==> src/rtl/gpu_pkg.sv <==
// Shared types and constants for the GPU drawing pipeline primitives.
//
// Contents:
//   raster_state_t    - circle rasteriser control states (IDLE, SPAN, STEP, FIN)
//   MODE_FILL/OUTLINE - span drawing modes (solid span vs. endpoints only)
//   span_idx_t        - index of the four symmetric spans drawn per midpoint step
//   SCREEN_*_DEFAULT  - default visible screen size used by clipping
package gpu_pkg;

    typedef enum logic [1:0] {
        IDLE = 2'd0,
        SPAN = 2'd1,
        STEP = 2'd2,
        FIN  = 2'd3
    } raster_state_t;

    localparam logic MODE_FILL    = 1'b0;
    localparam logic MODE_OUTLINE = 1'b1;

    typedef logic [1:0] span_idx_t;
    localparam span_idx_t SPAN_LAST = 2'd3;

    localparam int SCREEN_W_DEFAULT = 640;
    localparam int SCREEN_H_DEFAULT = 480;

endpackage

==> src/rtl/span_walker.sv <==
// Horizontal span walker: emits the pixels of one span as a valid/ready stream.
//
// Ports:
//   clk, n_rst   - clock, asynchronous active-low reset
//   load         - strobe: start a new span (only issued while no span is pending)
//   x1, x2       - span endpoints, signed WIDTH_BITS+2, x1 <= x2
//   row          - span row (already reduced to HEIGHT_BITS)
//   mode         - MODE_FILL walks every x, MODE_OUTLINE emits x1 then x2
//   pix_ready    - sink accepts the presented pixel
//   pix_valid    - pixel available
//   x, y         - pixel coordinates (x truncated to WIDTH_BITS)
//   span_done    - the last pixel of the span transfers in this cycle
module span_walker
    import gpu_pkg::*;
#(
    parameter int WIDTH_BITS  = 10,
    parameter int HEIGHT_BITS = 9
) (
    input  logic                          clk,
    input  logic                          n_rst,
    input  logic                          load,
    input  logic signed [WIDTH_BITS+1:0]  x1,
    input  logic signed [WIDTH_BITS+1:0]  x2,
    input  logic        [HEIGHT_BITS-1:0] row,
    input  logic                          mode,
    input  logic                          pix_ready,
    output logic                          pix_valid,
    output logic        [WIDTH_BITS-1:0]  x,
    output logic        [HEIGHT_BITS-1:0] y,
    output logic                          span_done
);

    localparam int SW = WIDTH_BITS + 2;
    localparam logic signed [SW-1:0] X_INC = SW'(1);

    logic signed [SW-1:0]    x_cnt;
    logic signed [SW-1:0]    x_end;
    logic [HEIGHT_BITS-1:0]  y_q;
    logic                    mode_q;
    logic                    valid_q;

    // The counter runs at full signed width so a span that wraps after
    // truncation still terminates on the exact right endpoint.
    assign span_done = valid_q && pix_ready && (x_cnt == x_end);

    // Output register: the presented pixel only changes on a transfer or a
    // fresh load, which keeps x/y stable across back-pressure.
    always_ff @(posedge clk or negedge n_rst) begin
        if (!n_rst) begin
            x_cnt   <= '0;
            x_end   <= '0;
            y_q     <= '0;
            mode_q  <= MODE_FILL;
            valid_q <= 1'b0;
        end else if (load) begin
            x_cnt   <= x1;
            x_end   <= x2;
            y_q     <= row;
            mode_q  <= mode;
            valid_q <= 1'b1;
        end else if (valid_q && pix_ready) begin
            if (x_cnt == x_end) begin
                valid_q <= 1'b0;
            end else if (mode_q == MODE_OUTLINE) begin
                x_cnt <= x_end;
            end else begin
                x_cnt <= x_cnt + X_INC;
            end
        end
    end

    assign pix_valid = valid_q;
    assign x         = x_cnt[WIDTH_BITS-1:0];
    assign y         = y_q;

endmodule

==> src/rtl/circle_raster.sv <==
// Midpoint circle rasteriser (filled or outline) with a valid/ready pixel output.
//
// Ports:
//   clk, n_rst          - clock, asynchronous active-low reset
//   start               - request, accepted (as a level) only in IDLE
//   mode                - MODE_FILL / MODE_OUTLINE
//   xc, yc, rad         - centre and radius
//   r_i, g_i, b_i       - draw colour, latched on accept
//   busy                - high from the cycle after accept until done
//   done                - one-cycle completion pulse
//   pix_valid/pix_ready - pixel stream handshake
//   x, y                - pixel coordinates
//   r_o, g_o, b_o       - latched colour
//
// Build option: define CIRCLE_RASTER_CLIP_EN to drop off-screen rows and
// clamp spans to [0, SCREEN_W-1]; otherwise coordinates wrap modulo the
// port widths.
module circle_raster
    import gpu_pkg::*;
#(
    parameter int WIDTH_BITS   = 10,
    parameter int HEIGHT_BITS  = 9,
    parameter int CHANNEL_BITS = 8,
    parameter int SCREEN_W     = SCREEN_W_DEFAULT,
    parameter int SCREEN_H     = SCREEN_H_DEFAULT
) (
    input  logic                    clk,
    input  logic                    n_rst,
    input  logic                    start,
    input  logic                    mode,
    input  logic [WIDTH_BITS-1:0]   xc,
    input  logic [HEIGHT_BITS-1:0]  yc,
    input  logic [WIDTH_BITS-1:0]   rad,
    input  logic [CHANNEL_BITS-1:0] r_i,
    input  logic [CHANNEL_BITS-1:0] g_i,
    input  logic [CHANNEL_BITS-1:0] b_i,
    output logic                    busy,
    output logic                    done,
    output logic                    pix_valid,
    input  logic                    pix_ready,
    output logic [WIDTH_BITS-1:0]   x,
    output logic [HEIGHT_BITS-1:0]  y,
    output logic [CHANNEL_BITS-1:0] r_o,
    output logic [CHANNEL_BITS-1:0] g_o,
    output logic [CHANNEL_BITS-1:0] b_o
);

    localparam int SW = WIDTH_BITS + 2;
    typedef logic signed [SW-1:0] coord_t;

    localparam coord_t C_ONE   = coord_t'(1);
    localparam coord_t C_THREE = coord_t'(3);
    localparam coord_t C_FIVE  = coord_t'(5);

    raster_state_t state, state_n;
    span_idx_t     k, k_n;
    logic          active, active_n;
    coord_t        tx, tx_n, ty, ty_n, f, f_n;
    logic          accept, load, advance;

    logic [WIDTH_BITS-1:0]   xc_q;
    logic [HEIGHT_BITS-1:0]  yc_q;
    logic                    mode_q;
    logic [CHANNEL_BITS-1:0] r_q, g_q, b_q;

    coord_t                  half, xa, xb;
    coord_t                  span_x1, span_x2;
    logic [HEIGHT_BITS-1:0]  span_row;
    logic                    span_skip, skip_dup;
    logic                    span_done;

`ifdef CIRCLE_RASTER_CLIP_EN
    localparam coord_t SCR_X_MAX = coord_t'(SCREEN_W - 1);
    localparam coord_t SCR_H_LIM = coord_t'(SCREEN_H);
    coord_t row_s;
`endif

    // Span selection for the current (tx, ty). Besides the zero-offset
    // skips, spans 2 and 3 coincide with spans 1 and 4 on the diagonal
    // (tx == ty), so they are dropped there; this also makes radius 0 a
    // single pixel.
    always_comb begin : span_select
        half     = tx;
        skip_dup = 1'b0;
        case (k)
            2'd0: begin half = tx; skip_dup = 1'b0;                      end
            2'd1: begin half = ty; skip_dup = (tx == ty);                end
            2'd2: begin half = ty; skip_dup = (tx == '0) || (tx == ty);  end
            2'd3: begin half = tx; skip_dup = (ty == '0);                end
            default: begin half = tx; skip_dup = 1'b1;                   end
        endcase
        xa = coord_t'({2'b00, xc_q}) - half;
        xb = coord_t'({2'b00, xc_q}) + half;

`ifdef CIRCLE_RASTER_CLIP_EN
        case (k)
            2'd0:    row_s = coord_t'({{(SW-HEIGHT_BITS){1'b0}}, yc_q}) + ty;
            2'd1:    row_s = coord_t'({{(SW-HEIGHT_BITS){1'b0}}, yc_q}) + tx;
            2'd2:    row_s = coord_t'({{(SW-HEIGHT_BITS){1'b0}}, yc_q}) - tx;
            default: row_s = coord_t'({{(SW-HEIGHT_BITS){1'b0}}, yc_q}) - ty;
        endcase
        span_row  = row_s[HEIGHT_BITS-1:0];
        span_x1   = (xa < 0) ? '0 : xa;
        span_x2   = (xb > SCR_X_MAX) ? SCR_X_MAX : xb;
        span_skip = skip_dup || (row_s < 0) || (row_s >= SCR_H_LIM) ||
                    (xb < 0) || (xa > SCR_X_MAX);
`else
        case (k)
            2'd0:    span_row = yc_q + ty[HEIGHT_BITS-1:0];
            2'd1:    span_row = yc_q + tx[HEIGHT_BITS-1:0];
            2'd2:    span_row = yc_q - tx[HEIGHT_BITS-1:0];
            default: span_row = yc_q - ty[HEIGHT_BITS-1:0];
        endcase
        span_x1   = xa;
        span_x2   = xb;
        span_skip = skip_dup;
`endif
    end

    // Control: hands each non-skipped span to the walker and waits for its
    // last transfer, then runs one midpoint update per (tx, ty) step.
    always_comb begin : fsm_next
        state_n  = state;
        k_n      = k;
        active_n = active;
        tx_n     = tx;
        ty_n     = ty;
        f_n      = f;
        accept   = 1'b0;
        load     = 1'b0;
        advance  = 1'b0;
        case (state)
            IDLE: begin
                if (start) begin
                    accept   = 1'b1;
                    state_n  = SPAN;
                    k_n      = '0;
                    active_n = 1'b0;
                    tx_n     = '0;
                    ty_n     = coord_t'({2'b00, rad});
                    f_n      = C_ONE - coord_t'({2'b00, rad});
                end
            end
            SPAN: begin
                if (active) begin
                    if (span_done) begin
                        active_n = 1'b0;
                        advance  = 1'b1;
                    end
                end else if (span_skip) begin
                    advance = 1'b1;
                end else begin
                    load     = 1'b1;
                    active_n = 1'b1;
                end
                if (advance) begin
                    if (k == SPAN_LAST) begin
                        state_n = STEP;
                        k_n     = '0;
                    end else begin
                        k_n = k + 2'd1;
                    end
                end
            end
            STEP: begin
                if (f < 0) begin
                    f_n = f + tx + tx + C_THREE;
                end else begin
                    f_n  = f + ((tx - ty) <<< 1) + C_FIVE;
                    ty_n = ty - C_ONE;
                end
                tx_n    = tx + C_ONE;
                state_n = (tx_n <= ty_n) ? SPAN : FIN;
            end
            FIN: begin
                state_n = IDLE;
            end
            default: begin
                state_n = IDLE;
            end
        endcase
    end

    // State, midpoint registers and the operands captured on accept.
    always_ff @(posedge clk or negedge n_rst) begin
        if (!n_rst) begin
            state  <= IDLE;
            k      <= '0;
            active <= 1'b0;
            tx     <= '0;
            ty     <= '0;
            f      <= '0;
            xc_q   <= '0;
            yc_q   <= '0;
            mode_q <= MODE_FILL;
            r_q    <= '0;
            g_q    <= '0;
            b_q    <= '0;
        end else begin
            state  <= state_n;
            k      <= k_n;
            active <= active_n;
            tx     <= tx_n;
            ty     <= ty_n;
            f      <= f_n;
            if (accept) begin
                xc_q   <= xc;
                yc_q   <= yc;
                mode_q <= mode;
                r_q    <= r_i;
                g_q    <= g_i;
                b_q    <= b_i;
            end
        end
    end

    assign busy = (state == SPAN) || (state == STEP);
    assign done = (state == FIN);
    assign r_o  = r_q;
    assign g_o  = g_q;
    assign b_o  = b_q;

    span_walker #(
        .WIDTH_BITS  (WIDTH_BITS),
        .HEIGHT_BITS (HEIGHT_BITS)
    ) u_walker (
        .clk       (clk),
        .n_rst     (n_rst),
        .load      (load),
        .x1        (span_x1),
        .x2        (span_x2),
        .row       (span_row),
        .mode      (mode_q),
        .pix_ready (pix_ready),
        .pix_valid (pix_valid),
        .x         (x),
        .y         (y),
        .span_done (span_done)
    );

endmodule

==> config.mk <==
export PLATFORM = ihp-sg13g2
export DESIGN_NAME = circle_raster
export DESIGN_NICKNAME = d
export VERILOG_FILES = /design/src/rtl/gpu_pkg.sv /design/src/rtl/span_walker.sv /design/src/rtl/circle_raster.sv
export SDC_FILE = /design/constraint.sdc
export NUM_CORES = 1
export LEC_CHECK = 0
export ABC_CLOCK_PERIOD_IN_PS = 6900
export BUFFER_PORTS_ARGS = -buffer_cell sg13g2_buf_1
export CAP_MARGIN = 40
export CORE_MARGIN = 22
export CORE_UTILIZATION = 40
export CTS_CLUSTER_SIZE = 4
export DETAILED_ROUTE_END_ITERATION = 7
export PLACE_DENSITY = 0.53
export SLEW_MARGIN = 10
export SYNTH_ARGS = -nofsm -noshare
export SYNTH_HDL_FRONTEND = slang
export SYNTH_SLANG_ARGS = --single-unit
==> constraint.sdc <==
create_clock -name clk -period 6.9 [get_ports clk]
set_clock_uncertainty 0.2 [all_clocks]
set_input_delay 0.345 -clock clk [delete_from_list [all_inputs] [get_ports clk]]
set_output_delay 0.345 -clock clk [all_outputs]
set_load 0.05 [all_outputs]
==> results.md, run 1 <==
* Run status: finished, violations left
* Failing checks: max-fanout violations
* Slew HR at 0.817
* Vias in the first global route at 10,133
* Worst-path clk slew at about 0.03 ns
* CP max FO at 7
* Multi-input gate area at 11,700 um2
* DR WL/cell at 27.8 um
* Sinks on Clock Net at 120
* Die X at 263 um
* R2R depth at 15
* DRC at 0
* Synth warnings at 1
* Clk pwr share at 0.478
* Avg Cell Area, Syn at roughly 14 um2
* Most common cell after layout, fill and taps aside: buf_1
* FF-to-FF Start: ty[0]
* RSZ-0062 raised after global routing: false
* GRT Residual Overflow at 0
* Worst setup path startpoint: ty[0]
* Seq pwr share at 0.455
* Critical path startpoint category: register
* Req. time, crit path at 6.94 ns
* Combinational share of power at 0.067
* Synth-to-layout area growth at 14.0%
* Site row count at between 50 and 60
* R2r setup slk at about 3.8 ns
* Max-fanout violation count at 1
* Maximum VDD drop at between 0.003 and 0.004 V
* H-tree Lvls at 5
* Final cell utilization of the core at 0.464
* CTS resizes at 0
* Internal Power at 1.67 mW
* Hold crit path type: in -> reg
* GRT Total Usage at 0.0838
* Max Slew Vio Count at 0
* Mapped Cells at 1,396
* Post-Synthesis Net Count at 1,454
* Via count at 10,231
* Largest net degree at the start of global routing at 17
* Initial antenna violation count at 0
* TritonCTS Buffers at 49
* Sw Ratio at 0.188
* CTS Buffer Depth at 3
* Ant diodes at 0
* Die Height at 263 um
* Endpoints failing setup at 0
* Post-synthesis sequential area ratio at 0.307
* CTS tree: built
* Psw at 386 uW
* Layout net count at 1,641
* CTS Root Cell: buf_8
* Pwr Density at 94.1 nW/um2
* Post-route ant nets at 0
* FF/Latch Area at 5880 um2
* Crit. End Element: register
* Layout fillers at between 2,000 and 3,000
* Placer's final routability congestion estimate at 0.495
* Minimum clock period at 3.10 ns
* Wirelength, routed at 44.1 mm
* DRT iter0 DRCs at 590
* Hold path depth at 4
* WS Path Type: reg -> reg
* RR Endpoint: f[10]
* Worst skew pair latency at 0.38 ns
* # hold bufs at CTS at 44
* Die area at 69,100 um2
* Final hold vios at 0
* Hold Crit Start: rad[0]
* I/O pin count at between 100 and 150
* # Max-Cap Violations at 0
* Distinct cell type count after synthesis at 39
* Worst Hold Path EP: f[0]
* Commonest cells after routing, fill and taps aside: 225 x buf_1, 164 x o21ai_1, 123 x xnor2_1, 120 x dfrbpq_1, 111 x nand2_1
* Total setup buffers inserted after CTS at 0
* Core ar. at approximately 47,000 um2
* Synth Register Bits at between 100 and 150
* WP data arrival at 3.14 ns
* First-pass GRT wire length at a little under 70 mm
* Post-route setup TNS at 0 ns
* First-pass DRT Iterations at 4
* Initial Util at 0.407
* Port bufs at 103
* Max Fclk at 0.323 GHz
* Slew at the pin with the worst max-slew slack at approximately 0.46 ns
* TAP cells at 0
* Post-Syn Area at 19,100 um2
* Share of cells above drive strength 1 at 0.0459
* Vias per cell at between 6 and 7
* DP Wirelength at 34.2 mm
* Fin crit share at 0.449
* Leak pwr at about 1700 nW
power groups by stage:
stage	Sequential, mW	Combinational, mW	Clock (mW)
3_3_place_gp	0.940	0.122	0
4_1_cts	0.934	0.139	0.992
6_report	0.934	0.138	0.983
5_1_grt	0.935	0.150	1.03
2_1_floorplan	0.938	0.0865	0
3_5_place_dp	0.940	0.123	0
how the worst max path moves through the flow:
stage | end | cells past startpoint
final | f[10] | 15
after global placement | f[10] | 15
after floorplan | u_walker.x_end[11] | 15
after global routing | f[10] | 15
after CTS | f[10] | 15
after detailed placement | f[10] | 16
synthesized netlist by cell type, drive strengths merged:
master  number  area share
a21o        35       0.023
a21oi       97       0.047
a221oi      42       0.032
a22oi       32       0.018
and2        34       0.016
and3         5      0.0033
and4         6      0.0045
buf        133       0.064
dfrbpq     120        0.31
inv         69       0.020
mux2        59       0.056
mux4         9       0.018
nand2      115       0.044
nand2b      28       0.013
nand3       57       0.027
nand3b       9      0.0060
nand4       17      0.0097
nor2       111       0.043
nor2b       27       0.013
nor3        41       0.021
nor4        10      0.0074
o21ai      164       0.078
or2         13      0.0062
or3          4      0.0027
or4          2      0.0015
xnor2      123       0.093
xor2        34       0.026
through the flow:
| step | setup WS [ns] | power [mW] | instances | hold slack, ns | area (um2) |
|---|---|---|---|---|---|
| after floorplan | 4.47 | 1.02 | 1396 | 0.0836 | 19100 |
| after global placement | 3.86 | 1.06 | 1488 | 0.0950 | 19600 |
| after detailed placement | 3.84 | 1.06 | 1488 | 0.0931 | 19600 |
| after CTS | 3.82 | 2.07 | 1589 | 0.0156 | 21800 |
| after global routing | 3.53 | 2.12 | 1589 | 0.0539 | 21800 |
| final | 3.80 | 2.05 | 1589 | 0.0387 | 21800 |
flip-flops by register name, indices dropped and copies added, names as in the netlist, 2 cells and up:
register and count:
b_o 8, f 12, g_o 8, k 2, r_o 8, state 2
tx 12, ty 12, u_walker.x_cnt 12, u_walker.x_end 12, u_walker.y 9, xc_q 10
yc_q 9
final cells by class:
type,count,share of cell area
inverters,69,0.0172
flip-flops and latches,120,0.269
multi-input cells,1074,0.535
clock buffers,49,0.0689
repair buffers,269,0.108
clock inverters,8,0.00199
cells by family after synthesis:
kind of cell,share of synthesized area
XOR/XNOR,0.119
flip-flops,0.307
AND/OR/NAND/NOR,0.219
AO/OA/AOI/OAI,0.198
buffers and inverters,0.0832
multiplexers,0.0740
routing by layer:
metal / global-route usage / wire (um) / up-vias
Metal3: 0.133 / 19600 / 200
Metal2: 0.209 / 23300 / 4751
Metal5: 0 / 0 / -
Metal4: 0.00119 / 1170 / 0
Metal1: - / - / 5280
worst max-delay path, cell delays in order, from the launching register on:
cell and delay [ns]:
dfrbpq_1 0.24, buf_1 0.17, buf_1 0.17, nand2b_1 0.13, o21ai_1 0.29, a221oi_1 0.22, a221oi_1 0.31, nor2_2 0.11
xnor2_1 0.17, xnor2_1 0.25, nand2_2 0.11, a221oi_1 0.20, nor4_2 0.09, xor2_1 0.12, a21o_1 0.13, a22oi_1 0.07
Power figures use the tool's default switching activity.
==> run 2, diff against run 1 <==
- ABC_AREA: unset -> 1
- ABC_CLOCK_PERIOD_IN_PS: 6900 -> 3000
- PLACE_DENSITY: 0.53 -> 0.54
- clock period: 6.9 -> 3 ns (I/O delays scaled with it)
==> results.md, run 2 <==
* Run status: finished, violations left
* Failing checks: max-fanout violations
* Initial antenna violation count at 0
* CP dominant cell by count: nand2_2
* Distinct cell type count after synthesis at 34
* Final Cell Area at 19,200 um2
* Ant diodes at 0
* DR WL/cell at 24.8 um
* Crit. End Element: register
* Mapped Cells at 1,225
* Layout fillers at between 2,000 and 2,500
* Hold crit path type: reg -> reg
* Largest cells by area after synthesis: dfrbpq_1 36%, nand2_1 9.9%, xnor2_1 7.5%
* Vias in the first global route at 8,461
* Site row count at 52
* Top cells by count, synth: 221 x nand2_1, 126 x nor2_1, 126 x o21ai_1
* Max Slew Vio Count at 0
* Placer's final routability congestion estimate at 0.467
* Post-route setup TNS at 0 ns
* Max Fclk at 0.364 GHz
* H-tree Lvls at 5
* Vias per cell at 5.79
* CTS Buffer Depth at 3
* Layout net count at 1,507
* Main synth FF type: dfrbpq_1
* Synth-to-layout area growth at 19.1%
* Post-route ant nets at 0
* Post-synth top area cell: dfrbpq_1
* DP Wirelength at 28.5 mm
* Metal3 wire len at 15.4 mm
* Leak pwr at roughly 1400 nW
* Share of cells above drive strength 1 at 0.0639
* Final hold vios at 0
* Maximum VDD drop at 0.00801 V
* Slew HR at 0.827
* Worst-path clk slew at 0.02 ns
* Worst skew pair latency at 0.37 ns
* DRC at 0
* Critical path startpoint category: register
* Non-filler cells, final at between 1,000 and 1,500
* Core ar. at just under 40,000 um2
* First-pass DRT Iterations at 4
* Max-fanout violation count at 1
* TritonCTS Buffers at just under 50
* Synth Register Bits at 120
* Crit-path max cell delay at 0.33 ns
* Routed Metal4 length at 867 um
* CP max FO at 8
* Post-Syn Area at between 15,000 and 20,000 um2
* RR Endpoint: u_walker.x_cnt[11]
* Total power at approximately 4.4 mW
* FF-to-FF Start: k[0]
* Largest net degree at the start of global routing at 17
* Die X at about 240 um
* Placed cell area at around 17,000 um2
* DRT iter0 DRCs at about 360
* Pwr Density at ~230 nW/um2
* Most frequent cell after synthesis: nand2_1
* Die area at 59,900 um2
* CTS tree: built
* First-pass GRT wire length at roughly 55 mm
* CTS Root Cell: buf_8
* Post-synthesis sequential area ratio at 0.365
* Sinks on Clock Net at 120
* WP data arrival at 2.80 ns
* CP cell instances: inv_8 -> nand2_2 -> nand2_2 -> o21ai_1 -> xnor2_1 -> buf_1 -> a21oi_2 -> o21ai_1 -> nand2_2 -> nand3_1 -> nand3_1 -> nand2_2 -> nand2_2 -> nand2_2 -> nand2_2 -> nand2_2 -> nand2_2 -> nand3_1 -> nand3_1 -> a21oi_1 -> nand2_2 -> a21oi_2
* R2r setup slk at 0.25 ns
* Initial Util at 0.409
* Commonest cells after routing, fill and taps aside: 221 x nand2_1, 180 x buf_1, 131 x inv_1, 126 x o21ai_1, 125 x nor2_1
* WP depth at 22
* TAP cells at 0
* # Max-Cap Violations at 0
* Req. time, crit path at between 3 and 4 ns
* Wire length on Metal2 at 19.8 mm
* Synth warnings at 1
* CP bufs+invs at 2
* Via count at 8,429
* Fin crit share at 0.916
* Endpoints failing setup at 0
* Post-Synthesis Net Count at between 1,000 and 1,500
* CP top delay family: simple AND/OR/NAND/NOR gates
* GRT Residual Overflow at 0
* WS Path Type: reg -> reg
* GRT Total Usage at 0.0802
* Minimum clock period at 2.75 ns
* Wirelength, routed at between 30 and 40 mm
* Hold path depth at 2
* Worst setup path startpoint: k[0]
* CP Capture Point: u_walker.x_cnt[11]
* Final cell utilization of the core at 0.487
* Most common cell after layout, fill and taps aside: nand2_1
* Avg Cell Area, Syn at ~13 um2
* Slowest CP cell: dfrbpq_1
* R2R depth at 22
* Die Height at approximately 240 um
* Placed Cells at 1,337
* I/O pin count at ~100
* Port bufs at 103
* Top cell type's share of synthesized area at 0.365
* Slew at the pin with the worst max-slew slack at around 0.43 ns
[run 2: cell types whose count changed in the layout (fill, tap and decap cells not counted), moves of 30 or more]
cell | previous run | this run
a221oi_1 | 42 | 3
buf_1 | 225 | 180
inv_1 | 77 | 131
nand2_1 | 111 | 221
nor3_1 | 38 | 8
o21ai_1 | 164 | 126
xnor2_1 | 123 | 83
[run 2: through the flow]
| stage | hold WS [ns] | setup slack (ns) |
|---|---|---|
| after detailed placement | 0.0841 | 0.228 |
| after global routing | 0.100 | -0.00282 |
| after CTS | 0.0926 | 0.214 |
| final | 0.0873 | 0.253 |
| after floorplan | 0.0470 | 0.770 |
| after global placement | 0.0803 | 0.272 |
[run 2: worst reg2reg max path: cells and delay by family (launching register included)]
family	cells	stage delay [ns]
AOI/OAI and AO/OA	5	0.65
xor gates and xnor gates	1	0.22
buffers and inverters	2	0.17
DFF	1	0.33
and+or+nand+nor	14	1.05
[run 2: kinds of logic after synthesis]
kind of cell,after synthesis,share of synthesized area
multiplexers,37,0.0416
XOR/XNOR,108,0.0972
AO/OA/AOI/OAI,236,0.141
buffers and inverters,202,0.0957
AND/OR/NAND/NOR,522,0.260
flip-flops,120,0.365
[run 2: layout make-up]
type / instances / area (um2) / area share
repair buffers: 241 / 2290 / 0.119
inverters: 134 / 778 / 0.0405
clock inverters: 8 / 43.5 / 0.00227
multi-input cells: 903 / 8700 / 0.453
flip-flops and latches: 120 / 5880 / 0.306
clock buffers: 49 / 1500 / 0.0783
[run 2: power by group]
part	switching [mW]	internal [mW]
Clock	0.639	1.59
Sequential	0	2.07
Combinational	0.0439	0.0582
Total	0.683	3.71
[run 2: routing by layer]
metal,GRT usage,share of wire,vias to the layer above
Metal1,-,-,4505
Metal2,0.201,0.55,3794
Metal3,0.126,0.43,130
Metal4,0.00199,0.024,0
Metal5,0,0,-
[run 2: what timing repair did]
action / 4_1_cts / 5_1_grt
resized for setup: 0 / 3
setup buffers: 0 / 2
endpoints found under the setup margin: 0 / 7
hold buffers: 59 / 0
endpoints found under the hold margin: 70 / 0
[run 2: worst min-delay path by stage]
stage                        startpoint       endpoint
after floorplan                   n_rst         active
after global placement    u_walker.y[2]  u_walker.y[2]
after detailed placement  u_walker.y[1]  u_walker.y[1]
after CTS                 u_walker.y[2]  u_walker.y[2]
after global routing             g_i[7]         g_o[7]
final                     u_walker.y[2]  u_walker.y[2]
==> run 3, diff against run 2 <==
- ABC_AREA: 1 -> unset
- PLACE_DENSITY: 0.54 -> 0.53
==> results.md, run 3 (synthesized netlist as in run 1, its figures left out) <==
* Run status: finished, violations left
* Failing checks: max-fanout violations
* Post-route ant nets at 0
* Worst-path clk slew at approximately 0.030 ns
* Vias in the first global route at 10,387
* Die area at about 70,000 um2
* Initial Util at 0.407
* Max Slew Vio Count at 0
* Hold crit path type: in -> async
* Slew at the pin with the worst max-slew slack at 0.542 ns
* Sinks on Clock Net at 120
* Crit. End Element: register
* Placed Cells at between 1,500 and 2,000
* Fin crit share at 0.944
* Core ar. at ~47,000 um2
* Critical path startpoint category: register
* RR Endpoint: f[10]
* Max Fclk at 0.353 GHz
* CTS Buffer Depth at 3
* GRT Total Usage at 0.0846
* First-pass DRT Iterations at 5
* Die Height at 263 um
* Most common cell after layout, fill and taps aside: buf_1
* Synth-to-layout area growth at 15.8%
* Maximum VDD drop at 0.00402 V
* Initial antenna violation count at 0
* Leak pwr at 1670 nW
* Final Cell Area at 22,200 um2
* CP max FO at 8
* DRC at 0
* CP Capture Point: f[10]
* WS Path Type: reg -> reg
* R2R depth at 14
* Via count at 10,432
* Worst skew pair latency at ~0.38 ns
* Wirelength, routed at between 40 and 50 mm
* Post-route setup TNS at 0 ns
* Pwr Density at 213 nW/um2
* FF-to-FF Start: tx[0]
* CTS Root Cell: buf_8
* Share of cells above drive strength 1 at 0.0488
* Max-fanout violation count at 1
* Commonest cells after routing, fill and taps aside: 238 x buf_1, 164 x o21ai_1, 123 x xnor2_1, 120 x dfrbpq_1, 111 x nand2_1
* Vias per cell at 6.44
* Worst setup path startpoint: tx[0]
* Site row count at 57
* CTS tree: built
* # Max-Cap Violations at 0
* Non-filler cells, final at 1,620
* DP Wirelength at 34.4 mm
* CTS resizes at 0
* Largest net degree at the start of global routing at 17
* Endpoints failing setup at 0
* Final hold vios at 0
* R2r setup slk at 0.17 ns
* I/O pin count at ~100
* TAP cells at 0
* Final cell utilization of the core at 0.471
* DR WL/cell at approximately 27 um
* Placed cell area at slightly below 20,000 um2
* Req. time, crit path at 3.04 ns
* Slew HR at 0.784
* Minimum clock period at about 2.8 ns
* WP data arrival at 2.88 ns
* Ant diodes at 0
* Layout net count at 1,672
* TritonCTS Buffers at 49
* DRT iter0 DRCs at 520
* Port bufs at 103
* RSZ-0062 raised after global routing: false
* First-pass GRT wire length at 69.2 mm
* GRT Residual Overflow at 0
* Placer's final routability congestion estimate at 0.498
* Die X at 263 um
* H-tree Lvls at 5
==> run 3: worst min-delay path by stage <==
stage                        startpoint             to  slack [ns]  cells after the start
after global routing             r_i[3]         r_o[3]        0.07                      3
final                             n_rst          ty[5]        0.09                      2
after detailed placement  u_walker.y[1]  u_walker.y[1]        0.10                      2
after floorplan                   n_rst         active        0.05                      0
after CTS                         yc[0]        yc_q[0]        0.09                      4
after global placement           active         active        0.10                      2
==> run 3: routing by layer <==
metal,wire length (um),share of wire,vias to the layer above,track usage
Metal5,0,0,-,0
Metal4,1090,0.025,0,0
Metal3,20000,0.45,203,0.136
Metal2,23500,0.53,4861,0.210
Metal1,-,-,5368,-
==> run 3: critical path, stage by stage (launching register included) <==
cell	delay [ns]
dfrbpq_1	0.24
buf_1	0.16
nor2b_1	0.27
nor2_1	0.09
a221oi_1	0.10
a21o_1	0.14
nand3_1	0.15
o21ai_1	0.29
a21oi_1	0.20
o21ai_1	0.21
a221oi_1	0.14
nor4_2	0.19
xor2_1	0.16
o21ai_1	0.09
a22oi_1	0.09
==> run 3: cell type report <==
cell class | count | area [um2]
clock inverter | 8 | 43.5
inverter | 69 | 376
fill | 2874 | 24900
timing repair buffer | 300 | 2700
multi-input combinational | 1074 | 11700
sequential | 120 | 5880
clock buffer | 49 | 1500
==> run 3: metrics by stage <==
stage / hold slack, ns / power [mW] / worst slack [ns]
3_5_place_dp: 0.101 / 2.45 / 0.210
6_report: 0.0942 / 4.73 / 0.168
3_3_place_gp: 0.103 / 2.45 / 0.273
5_1_grt: 0.0672 / 4.88 / 0.00559
2_1_floorplan: 0.0456 / 2.36 / 0.567
4_1_cts: 0.0928 / 4.76 / 0.221
==> run 3: report_power, final <==
part	switching (mW)	total, mW	internal (mW)
clock network	0.668	2.26	1.59
logic	0.189	0.328	0.139
registers	0.0306	2.15	2.12
==> run 3: what timing repair did <==
action                    in CTS  in global routing
hold buffers                  56                  0
hold endpoints to repair      67                  0
setup buffers                  0                  0
